## config.mk

```make
export PLATFORM = ihp-sg13g2
export DESIGN_NAME = key_debounce_flat
export DESIGN_NICKNAME = d
export VERILOG_FILES = /design/src/rtl/key_debounce_if.sv /design/src/rtl/key_debounce.sv /design/src/flat_wrapper.sv
export SDC_FILE = /design/constraint.sdc
export NUM_CORES = 1
export LEC_CHECK = 0
export ABC_AREA = 1
export BUFFER_PORTS_ARGS = -buffer_cell sg13g2_buf_2
export CORE_ASPECT_RATIO = 0.9
export CORE_MARGIN = 20
export CORE_UTILIZATION = 25
export CTS_CLUSTER_DIAMETER = 50
export CTS_CLUSTER_SIZE = 6
export DETAILED_ROUTE_END_ITERATION = 12
export HOLD_SLACK_MARGIN = 0.03
export PLACE_DENSITY_LB_ADDON = 0.1
export SYNTH_ARGS = -nofsm -noshare
export SYNTH_HDL_FRONTEND = slang
export SYNTH_SLANG_ARGS = --single-unit
```

## constraint.sdc

```tcl
create_clock -name clk -period 1.49 [get_ports clk]
set_clock_uncertainty 0.05 [all_clocks]
set_input_delay 0.298 -clock clk [delete_from_list [all_inputs] [get_ports clk]]
set_output_delay 0.298 -clock clk [all_outputs]
set_load 0.01 [all_outputs]
```

## src/rtl/key_debounce_if.sv

```systemverilog
// Key-conditioner signal bundle: raw key levels in, debounced levels and edge pulses out.
interface key_debounce_if #(
  parameter int N_KEYS = 12
);
  logic [N_KEYS-1:0] keys_raw;
  logic [N_KEYS-1:0] keys_clean;
  logic [N_KEYS-1:0] key_press;
  logic [N_KEYS-1:0] key_release;
  logic              any_key;

  modport master (output keys_raw, input keys_clean, key_press, key_release, any_key);
  modport slave  (input keys_raw, output keys_clean, key_press, key_release, any_key);
endinterface

```

## src/rtl/key_debounce.sv

```systemverilog
// Per-key debouncer: two-flop synchroniser feeding independent stability counters,
// producing clean levels, one-cycle press/release pulses and an any-key flag.
module key_debounce_lane #(
  parameter int CNT_W           = 16,
  parameter int DEBOUNCE_CYCLES = 50000
) (
  input  logic clk,
  input  logic rstn,
  input  logic sync_i,
  output logic clean_o,
  output logic press_o,
  output logic release_o,
  output logic clean_nxt_o
);
  typedef enum logic {STABLE, PENDING} state_e;

  localparam logic [CNT_W-1:0] LAST = CNT_W'(DEBOUNCE_CYCLES - 1);

  state_e           state;
  logic [CNT_W-1:0] cnt_q, cnt_d;
  logic             clean_q, clean_d;
  logic             press_q, press_d;
  logic             release_q, release_d;

  always_ff @(posedge clk or negedge rstn) begin
    if (!rstn) begin
      cnt_q     <= '0;
      clean_q   <= 1'b0;
      press_q   <= 1'b0;
      release_q <= 1'b0;
    end else begin
      cnt_q     <= cnt_d;
      clean_q   <= clean_d;
      press_q   <= press_d;
      release_q <= release_d;
    end
  end

  // Any return to the clean value drops back to STABLE and clears the count.
  always_comb begin
    state     = (sync_i != clean_q) ? PENDING : STABLE;
    cnt_d     = '0;
    clean_d   = clean_q;
    press_d   = 1'b0;
    release_d = 1'b0;
    case (state)
      PENDING: begin
        if (cnt_q == LAST) begin
          clean_d   = sync_i;
          press_d   = sync_i;
          release_d = ~sync_i;
        end else begin
          cnt_d = cnt_q + CNT_W'(1);
        end
      end
      default: cnt_d = '0;
    endcase
  end

  assign clean_o     = clean_q;
  assign press_o     = press_q;
  assign release_o   = release_q;
  assign clean_nxt_o = clean_d;
endmodule

module key_debounce #(
  parameter int N_KEYS          = 12,
  parameter int CNT_W           = 16,
  parameter int DEBOUNCE_CYCLES = 50000
) (
  input  logic         clk,
  input  logic         rstn,
  key_debounce_if.slave kb
);
  logic [N_KEYS-1:0] sync1_q, sync1_d;
  logic [N_KEYS-1:0] sync2_q, sync2_d;
  logic              any_key_q, any_key_d;
  logic [N_KEYS-1:0] clean, press, rel, clean_nxt;

  always_ff @(posedge clk or negedge rstn) begin
    if (!rstn) begin
      sync1_q   <= '0;
      sync2_q   <= '0;
      any_key_q <= 1'b0;
    end else begin
      sync1_q   <= sync1_d;
      sync2_q   <= sync2_d;
      any_key_q <= any_key_d;
    end
  end

  always_comb begin
    sync1_d   = kb.keys_raw;
    sync2_d   = sync1_q;
    any_key_d = |clean_nxt;
  end

  for (genvar i = 0; i < N_KEYS; i++) begin : g_lane
    key_debounce_lane #(
      .CNT_W          (CNT_W),
      .DEBOUNCE_CYCLES(DEBOUNCE_CYCLES)
    ) u_lane (
      .clk        (clk),
      .rstn       (rstn),
      .sync_i     (sync2_q[i]),
      .clean_o    (clean[i]),
      .press_o    (press[i]),
      .release_o  (rel[i]),
      .clean_nxt_o(clean_nxt[i])
    );
  end

  assign kb.keys_clean  = clean;
  assign kb.key_press   = press;
  assign kb.key_release = rel;
  assign kb.any_key     = any_key_q;
endmodule
```

## src/flat_wrapper.sv

```systemverilog
// flat-port wrapper written by rule: the top's interface ports become plain ports
module key_debounce_flat 
#(
  parameter int N_KEYS          = 12,
  parameter int CNT_W           = 16,
  parameter int DEBOUNCE_CYCLES = 50000
)
  (clk, rstn, kb_keys_raw, kb_keys_clean, kb_key_press, kb_key_release, kb_any_key);
  key_debounce_if #(.N_KEYS(N_KEYS)) kb_i ();
  input  logic clk;
  input  logic rstn;
  input wire logic [$bits(kb_i.keys_raw)-1:0] kb_keys_raw;
  output wire logic [$bits(kb_i.keys_clean)-1:0] kb_keys_clean;
  output wire logic [$bits(kb_i.key_press)-1:0] kb_key_press;
  output wire logic [$bits(kb_i.key_release)-1:0] kb_key_release;
  output wire logic [$bits(kb_i.any_key)-1:0] kb_any_key;
  assign kb_i.keys_raw = kb_keys_raw;
  assign kb_keys_clean = kb_i.keys_clean;
  assign kb_key_press = kb_i.key_press;
  assign kb_key_release = kb_i.key_release;
  assign kb_any_key = kb_i.any_key;
  key_debounce #(.N_KEYS(N_KEYS), .CNT_W(CNT_W), .DEBOUNCE_CYCLES(DEBOUNCE_CYCLES)) u_core (.clk(clk), .rstn(rstn), .kb(kb_i));
endmodule
```

==> run summary, run 1 <==
The run finished with clean final reports. For this run, design rule violations remaining after detail routing come to 0. Count of buffer and inverter cells on the critical path: 1. Hold violation count in the final report: 0. Leaving out fill and tap cells, the most frequent cell in the layout is dfrbpq_1. The logs give 0.255 for the initial cell density of the core and 18.9 mW for the post-route total power.

For the worst setup path, the data required time is 1600 ps. The average size of a mapped cell was 16.6 sq um. Counting stages on the worst path, the most repeated cell is nor3_2. The run gives 0 as the number of antenna violations at the first check in global routing. After global routing the overflow that remains totals 0.

The top cell types in the final layout, fill and taps aside, are 237 x dfrbpq_1, 234 x nor2_1, 204 x inv_1. Setup repair after global routing could not meet its margin everywhere. The critical path endpoint category is a flip-flop. At the end of routability-driven placement, the weighted congestion stood at 0.500. Clock-pin slew was measured on the worst setup and hold paths at 20 ps.

The worst-case headroom to the max-slew limit was 0.868. The deepest level of the CTS H-tree came out at 3. The number of max-slew violations in the final report was 0. Global-route usage over all layers: 0.0436. The count of buffers added on input and output ports is 50. The die is 340 microns wide. After floorplanning, the core was sized to cover 0.0791 sq mm. The critical path goes through nand2_2 > nor3_2 > nand4_1 > nor3_2 > nand4_1 > buf_1 > nor3_2 > nand3_1 > nand2_1 > nor2_1.

After legalization and detailed placement, the total HPWL measured 25.2 mm. The logs give 1 for the number of warnings reported in the yosys synthesis log and 22 for the unique cell type count in the Yosys netlist. The die covers 0.105 sq mm. Clock latency on the worst-skew pair, taken at its later pin, is 280 ps. The part of the cycle the worst path needs works out to 0.958.

Via count: 8263. On the final layout, the worst hold slack is 75.7 ps. The count of cells in the finished layout, fillers not included, comes to 1487.

Delay of the slowest cell on the worst path: 190 ps. The finished cells cover 0.0252 sq mm. The number of well taps came out at 0. The number of fillers in the final layout came out at 5169.

The number of antenna diodes in the final layout is 0. The clock passes through at most 3 buffers. The via count of the first global-routing pass is 8804. The logs give 1216 for the number of instances in the synthesized netlist and 1348 for the count of placed standard cells including taps.

The average wire per standard cell was 23.0 microns. The die is 310 microns tall. The actual transition at the worst max-transition pin came out at 332 ps. The logs give 0 for the final number of setup-violating endpoints and 1540 ps for the signal arrival time at the worst endpoint. The critical path is of the flip-flop to flip-flop type. Dividing the detail-routed via count by the number of cells gives 5.56. For the worst flop-to-flop path, the logic depth is 10. The cell area that synthesis handed to floorplanning was 0.0202 sq mm.

The number of buffers inserted during clock tree synthesis was 60; the number of search-and-repair iterations in the first detailed-routing pass was 4. Grouping stages by cell kind, the critical path spends the most delay in simple AND/OR/NAND/NOR gates. The largest voltage drop on the vdd net is 8.61 mV, and the power density of the placed cells is 748 mW/mm^2.

The share of layout cells above drive strength 1 works out to 0.179. In this run the number of cells on the critical path is 10. The clock sink count is 253, and the area growth from synthesis to layout is 25.0%. The worst hold path belongs to the class input port to flip-flop. After layout, the minimum clock period comes to 1430 ps. The run gives 0 as the number of nets still failing antenna checks after routing.

The cell with the biggest individual delay on the critical path is dfrbpq_2. The number of placement rows is 70. Cell count of the worst hold path: 1. The max-fanout violation count is 0. Timing would allow up to 701 MHz.

The tool flagged a number of max-cap violations equal to 0. For this design the static power due to leakage is 3510 nW. The DRC violation total after the first TritonRoute iteration is 222, and the top-level I/O count is 51. For the net count after synthesis, the log shows 1230. The first global-routing pass estimated 54.9 mm of wire.

The proportion of synthesized chip area in sequential cells was 0.614. Synthesis inferred 253 register bits. The count of nets after finishing was 1470. After routing, the total negative slack on setup checks comes to 0 ps.

Of all nets on the critical path, the largest fanout is 5. The tools report the routed wire length as 34.2 mm. The placed standard-cell area came out at 0.0214 sq mm. Library cell used as clock root buffer: buf_16.

The nature of the critical path startpoint is a flip-flop. The maximum number of pins on one net before global-route repair came out at 9. TritonCTS built the clock tree.
-- power by group --
group | total, mW | switching (mW) | internal [mW]
Combinational | 0.315 | 0.201 | 0.114
Sequential | 9.34 | 0.0375 | 9.30
Clock | 9.23 | 2.64 | 6.58
-- cell type report --
type	instances	area [sq um]	share of cell area
Clock buffer	69	3040	0.121
Sequential cell	253	12400	0.492
Timing Repair Buffer	233	2070	0.0820
Inverter	198	1080	0.0429
Multi-Input combinational cell	710	6450	0.256
Clock inverter	24	161	0.00640
-- metrics by stage --
step                      setup WS [ps]   util
after floorplan                     102      -
after global placement             -241  0.270
after detailed placement           -169  0.270
after CTS                          16.2  0.314
after global routing              -77.3  0.319
final                              62.6  0.319
-- metal layers --
layer | track usage | wire (microns) | vias to the layer above
Metal1 | - | - | 4607
Metal2 | 0.0970 | 17700 | 3642
Metal3 | 0.0790 | 16400 | 14
Metal4 | 0 | 60 | 0
Metal5 | 0 | 0 | -
-- logic make-up after synthesis --
kind of cell | Yosys count | synth area share
AOI/OAI and AO/OA | 34 | 0.0153
xor gates and xnor gates | 10 | 0.00719
buffers and inverters | 253 | 0.0732
DFF | 253 | 0.614
and+or+nand+nor | 666 | 0.290
-- cell usage after synthesis --
| cell | n | area [sq um] |
|---|---|---|
| a21oi_1 | 15 | 136 |
| and2_1 | 6 | 54.4 |
| and3_1 | 6 | 76.2 |
| nor3_2 | 31 | 506 |
| inv_1 | 198 | 1080 |
| nor2b_1 | 21 | 191 |
| o21ai_1 | 19 | 172 |
| and4_1 | 1 | 14.5 |
| nand2b_1 | 7 | 63.5 |
| nor2_1 | 242 | 1760 |
| xnor2_1 | 10 | 145 |
| nand3_1 | 21 | 191 |
| buf_1 | 55 | 399 |
| nor4_2 | 1 | 21.8 |
| nand2_2 | 13 | 142 |
| nor2b_2 | 4 | 50.8 |
| nand2_1 | 79 | 573 |
| nor3_1 | 179 | 1620 |
| nand4_1 | 33 | 359 |
| nor4_1 | 19 | 207 |
| dfrbpq_1 | 253 | 12400 |
| nor2_2 | 3 | 32.7 |
-- flip-flops by register name, indices dropped and copies added, names as in the netlist --
register and count:
u_core.g_lane.u_lane.clean_o 12, u_core.g_lane.u_lane.cnt_q 192, u_core.g_lane.u_lane.press_o 12, u_core.g_lane.u_lane.release_o 12, u_core.kb.any_key 1, u_core.sync1_q 12, u_core.sync2_q 12
-- final timing paths --
check                      slack (ps)                               from                            endpoint
hold reg to reg                   140                  u_core.sync1_q[8]                   u_core.sync2_q[8]
hold / removal                     80                    kb_keys_raw[10]                  u_core.sync1_q[10]
setup reg to reg                   60  u_core.g_lane[10].u_lane.cnt_q[0]  u_core.g_lane[10].u_lane.cnt_q[15]
max in group asynchronous         660                               rstn   u_core.g_lane[8].u_lane.cnt_q[11]
setup / recovery                   60  u_core.g_lane[10].u_lane.cnt_q[0]  u_core.g_lane[10].u_lane.cnt_q[15]
min in group asynchronous         250                               rstn    u_core.g_lane[7].u_lane.cnt_q[9]
-- what timing repair did --
item,in CTS,in global routing
setup buffers,1,34
gates resized for setup,3,47
hold buffers,10,1
pin swaps,1,25
hold endpoints to repair,10,1
endpoints found under the setup margin,1,32
Note: power is estimated with default switching activity, not from simulation.
==> run 2, diff against run 1 <==
Settings changed: ABC_AREA 1 to default.
==> run 2 against run 1 <==
Net effect:
- register-to-register slack improved by 50 ps
- sequential power barely moved
- fmax rose by 3.7%
- die area rose by 2.0%
- first-iteration DRC count fell by 15%
- combinational power fell by 3%
==> run summary, run 2 <==
Nature of the critical path startpoint: a flip-flop. The delay of the slowest cell on the worst path is 240 ps (+50 ps). The via count was 7417 (-10%). In this run the clock root is driven by a buf_16.

Startpoint of the lowest-slack register-to-register path: u_core.g_lane[11].u_lane.cnt_q[1]. The clock sink count was 253 (unchanged); the number of antenna cells inserted was 0 (unchanged). The final number of setup-violating endpoints was 0 (unchanged); the top fanout value on the critical path was 6 (+1). The run finished with clean final reports.

The actual transition at the worst max-transition pin was 310 ps (-21.9 ps). The logs give 0 (unchanged) for the number of max-slew violations in the final report and 110 ps (+50 ps) for the register-to-register setup slack. For the detailed-routing wirelength on Metal2, the log shows 16.0 mm (-9.5%). The worst setup path is captured at a flip-flop. The clock-pin transition on the worst setup and hold timing paths came out at 20 ps (about the same). The share of layout cells above drive strength 1 is 0.138 (-0.0409), and the floorplan die area is 0.107 sq mm (+2.0%). Most common library cell in the layout ignoring fill and taps: dfrbpq_1.

The slowest stage of the critical path is the and4_2 cell. The cell internal power dissipation was 16.0 mW (+0.13%). The die extent in y was 313 microns (+1.0%).

The achievable frequency is 727 MHz (+3.7%). The tools report the switching power summed over all nets as 2.89 mW (+0.37%). The run gives 0.0207 sq mm (+2.3%) as the area of the mapped netlist. The number of flip-flops under the largest register name is 192 (unchanged), and the number of placement rows is 71 (+1.4%). The via density per instance works out to 5.72 (+2.9%). The maximum number of pins on one net before global-route repair is 9 (unchanged). The global-route wire length before repair was 51.5 mm (-6.3%); the global-route usage over all layers was 0.0400 (-0.00356). The detailed-route DRC error count came out at 0 (unchanged).

The deepest level of the CTS H-tree came out at 3 (unchanged). The area growth from synthesis to layout was 20.6%; the hold violation count in the final report was 0 (unchanged). The worst path required time was 1590 ps (about the same); the clock network fraction of design power was 0.488 (about the same). By instance count, the leading cell after synthesis is dfrbpq_1.

Net switching share of the total power: 0.153 (+0.000301). The number of nets still failing antenna checks after routing was 0 (unchanged); the clock period minus final worst setup slack was 1380 ps (-51.2 ps). The worst reg2reg path depth is 6 (-4), and the relative contribution of combinational cells to total power is 0.016 (about the same). The signal arrival time at the worst endpoint was 1480 ps (-60 ps). The area share of the largest cell type after synthesis is 0.600 (-0.0138).

The core outline area is 0.0812 sq mm (+2.6%), and the power density of the placed cells is 759 mW/mm^2 (+1.5%). The utilization after layout came out at 0.307 (-0.0119). The worst-case headroom to the max-slew limit was 0.876 (+0.00873). The number of fillers in the final layout came out at 5299 (+2.5%). Cell type with the highest occurrence count on the critical path: and4_1. For the count of nets after finishing, the log shows 1279 (-13%). The total of buffers placed on input and output ports came out at 50 (unchanged). The timing startpoint of the critical path was u_core.g_lane[11].u_lane.cnt_q[1]. dfrbpq_1 takes more of the synthesized area than any other cell. The tools report the number of warnings reported in the yosys synthesis log as 1 (unchanged). The total Metal4 wirelength after detailed routing was 114 microns (+90%). For the global-route congestion overflow total, the log shows 0 (unchanged). The top-level I/O count was 51 (unchanged).

The run gives 3 (unchanged) as the maximum clock path buffer count. The most critical setup path has its endpoint at u_core.g_lane[11].u_lane.cnt_q[15]. The unique cell type count in the Yosys netlist is 27 (+23%), and the average size of a mapped cell is 18.8 sq um (+13%).

The via count of the first global-routing pass came out at 8146 (-7.5%). After synthesis, the most frequently instantiated cells are 253 x dfrbpq_1, 202 x nor2_1, 95 x xnor2_1, 95 x xor2_1, 89 x nand2_1. The weighted congestion at the end of routability-driven global placement was 0.481 (-3.9%). Die extent in x: 343 microns (+1.0%).

The most instantiated flip-flop cell in the synthesis netlist is dfrbpq_1. The DRC violation total after the first TritonRoute iteration is 188 (-15%). Yosys attributes the largest share of cell area to dfrbpq_1 60%, nor2_1 7.1%, xnor2_1 6.7%. The relative contribution of sequential cells to total power came out at 0.495 (about the same). The tools report the number of well taps as 0 (unchanged). The library cells used most frequently in the layout, excluding fill and tap cells, are 251 x dfrbpq_1, 200 x nor2_1, 97 x buf_1. Max-fanout violation count: 0 (unchanged). The average wire per standard cell is 24.6 microns (+6.8%), and the half-perimeter wire length of the detailed placement result is 22.9 mm (-9.1%). TritonCTS built the clock tree. The tools report the number of search-and-repair iterations in the first detailed-routing pass as 4 (unchanged). The proportion of synthesized chip area in sequential cells was 0.600 (-0.0138). The run gives 15.7 mm (-4.3%) as the Metal3 wire length. The cell count of the worst hold path is 0 (-1). The path class of the tightest hold or removal check is flip-flop to flip-flop.

The run gives 1115 (-9.3%) as the net count after synthesis. The routed wire length is 31.9 mm (-6.8%), and the number of buffers inserted during clock tree synthesis is 61 (+1.7%). The number of instances in the synthesized netlist was 1101 (-9.5%).

The leakage dissipation is 3660 nW (+4.2%). The initial cell density of the core was 0.254 (-0.000665); the worst setup margin was 114 ps (+51.2 ps). The flip-flop and latch count after synthesis came out at 253 (unchanged). Counting flops per register, the top entry is u_core.g_lane.u_lane.cnt_q. The run gives 280 ps (about the same) as the source-to-sink clock delay at the later pin of the worst-skew pair.

The number of max-capacitance violations reported was 0 (unchanged). The largest voltage drop on the vdd net was 12.3 mV (+43%). The type of the setup path with the least slack was flip-flop to flip-flop. Part of the cycle the worst path needs: 0.924 (-0.0344). Traced cell by cell, the critical path runs through and4_2 > and4_1 > and4_1 > nand4_1 > xor2_1 > nor2_1.

The worst register-to-register path ends at u_core.g_lane[11].u_lane.cnt_q[15]. The setup slack after placement came out at -165 ps (+3.90 ps). The number of antenna violations at the first check in global routing is 0 (unchanged).
run 2: cell count changes after synthesis, sizes merged, moves of 18 or more:
| cell | before | now |
|---|---|---|
| buf | 55 | 79 |
| xnor2 | 10 | 95 |
| nand3 | 21 | 48 |
| nor2b | 25 | 0 |
| and4 | 1 | 19 |
| xor2 | 0 | 95 |
| nor3 | 210 | 46 |
| inv | 198 | 69 |
| nor2 | 245 | 206 |
run 2: logic make-up after synthesis:
| group | after synthesis | share of synthesized area |
|---|---|---|
| XOR/XNOR | 190 | 0.134 |
| AO/OA/AOI/OAI | 4 | 0.00176 |
| AND/OR/NAND/NOR | 494 | 0.205 |
| multiplexers | 12 | 0.0105 |
| flip-flops | 253 | 0.600 |
| buffers and inverters | 148 | 0.0485 |
run 2: critical path: cells and delay by family (launching register included):
kind                      cells  cell delay, ps
DFF                           1             200
and+or+nand+nor               5             870
xor gates and xnor gates      1             130
run 2: area by class of cell:
class | instances | area (sq um) | area share
inverters | 69 | 376 | 0.0151
clock inverters | 26 | 180 | 0.00721
clock buffers | 69 | 3040 | 0.122
multi-input cells | 700 | 7310 | 0.294
repair buffers | 180 | 1600 | 0.0642
flip-flops and latches | 253 | 12400 | 0.498
run 2: routing by layer:
metal | vias to the layer above | share of wire | track usage
Metal5 | - | 0 | 0
Metal4 | 0 | 0.0036 | 0
Metal3 | 14 | 0.49 | 0.0748
Metal2 | 3320 | 0.50 | 0.0861
Metal1 | 4083 | - | -
run 2: timing repair:
| action | in CTS | in global routing |
|---|---|---|
| gates resized for setup | 1 | 11 |
| endpoints found under the hold margin | 12 | 0 |
| hold buffers | 12 | 0 |
| setup endpoints to repair | 1 | 2 |
| pin swaps | 2 | 8 |
| setup buffers | 0 | 3 |
| gates cloned | 0 | 0 |
run 2: how the worst min path moves through the flow:
stage	start	endpoint	slack (ps)
detailed placement	u_core.sync1_q[10]	u_core.sync2_q[10]	140
global route	u_core.sync1_q[11]	u_core.sync2_q[11]	140
CTS	u_core.sync1_q[11]	u_core.sync2_q[11]	140
global placement	u_core.sync1_q[3]	u_core.sync2_q[3]	130
floorplan	u_core.sync1_q[0]	u_core.sync2_q[0]	130
finish	u_core.sync1_q[5]	u_core.sync2_q[5]	140
run 2: stage by stage:
step	instance area, sq um	std cells	hold WS (ps)	setup TNS, ps	total power [mW]
global placement	21400	1187	135	-241	9.74
floorplan	20700	1101	134	0	9.53
CTS	24800	1294	142	0	19.1
global route	24900	1297	143	-10.7	19.4
detailed placement	21400	1187	136	-165	9.73
finish	24900	1297	141	0	18.9
run 2: power by group through the flow:
stage               sequential (mW)  clock (mW)  combinational, mW
floorplan                      9.42           0              0.109
global placement               9.43           0              0.304
detailed placement             9.43           0              0.296
CTS                            9.37        9.40              0.318
global route                   9.37        9.70              0.352
finish                         9.37        9.24              0.305
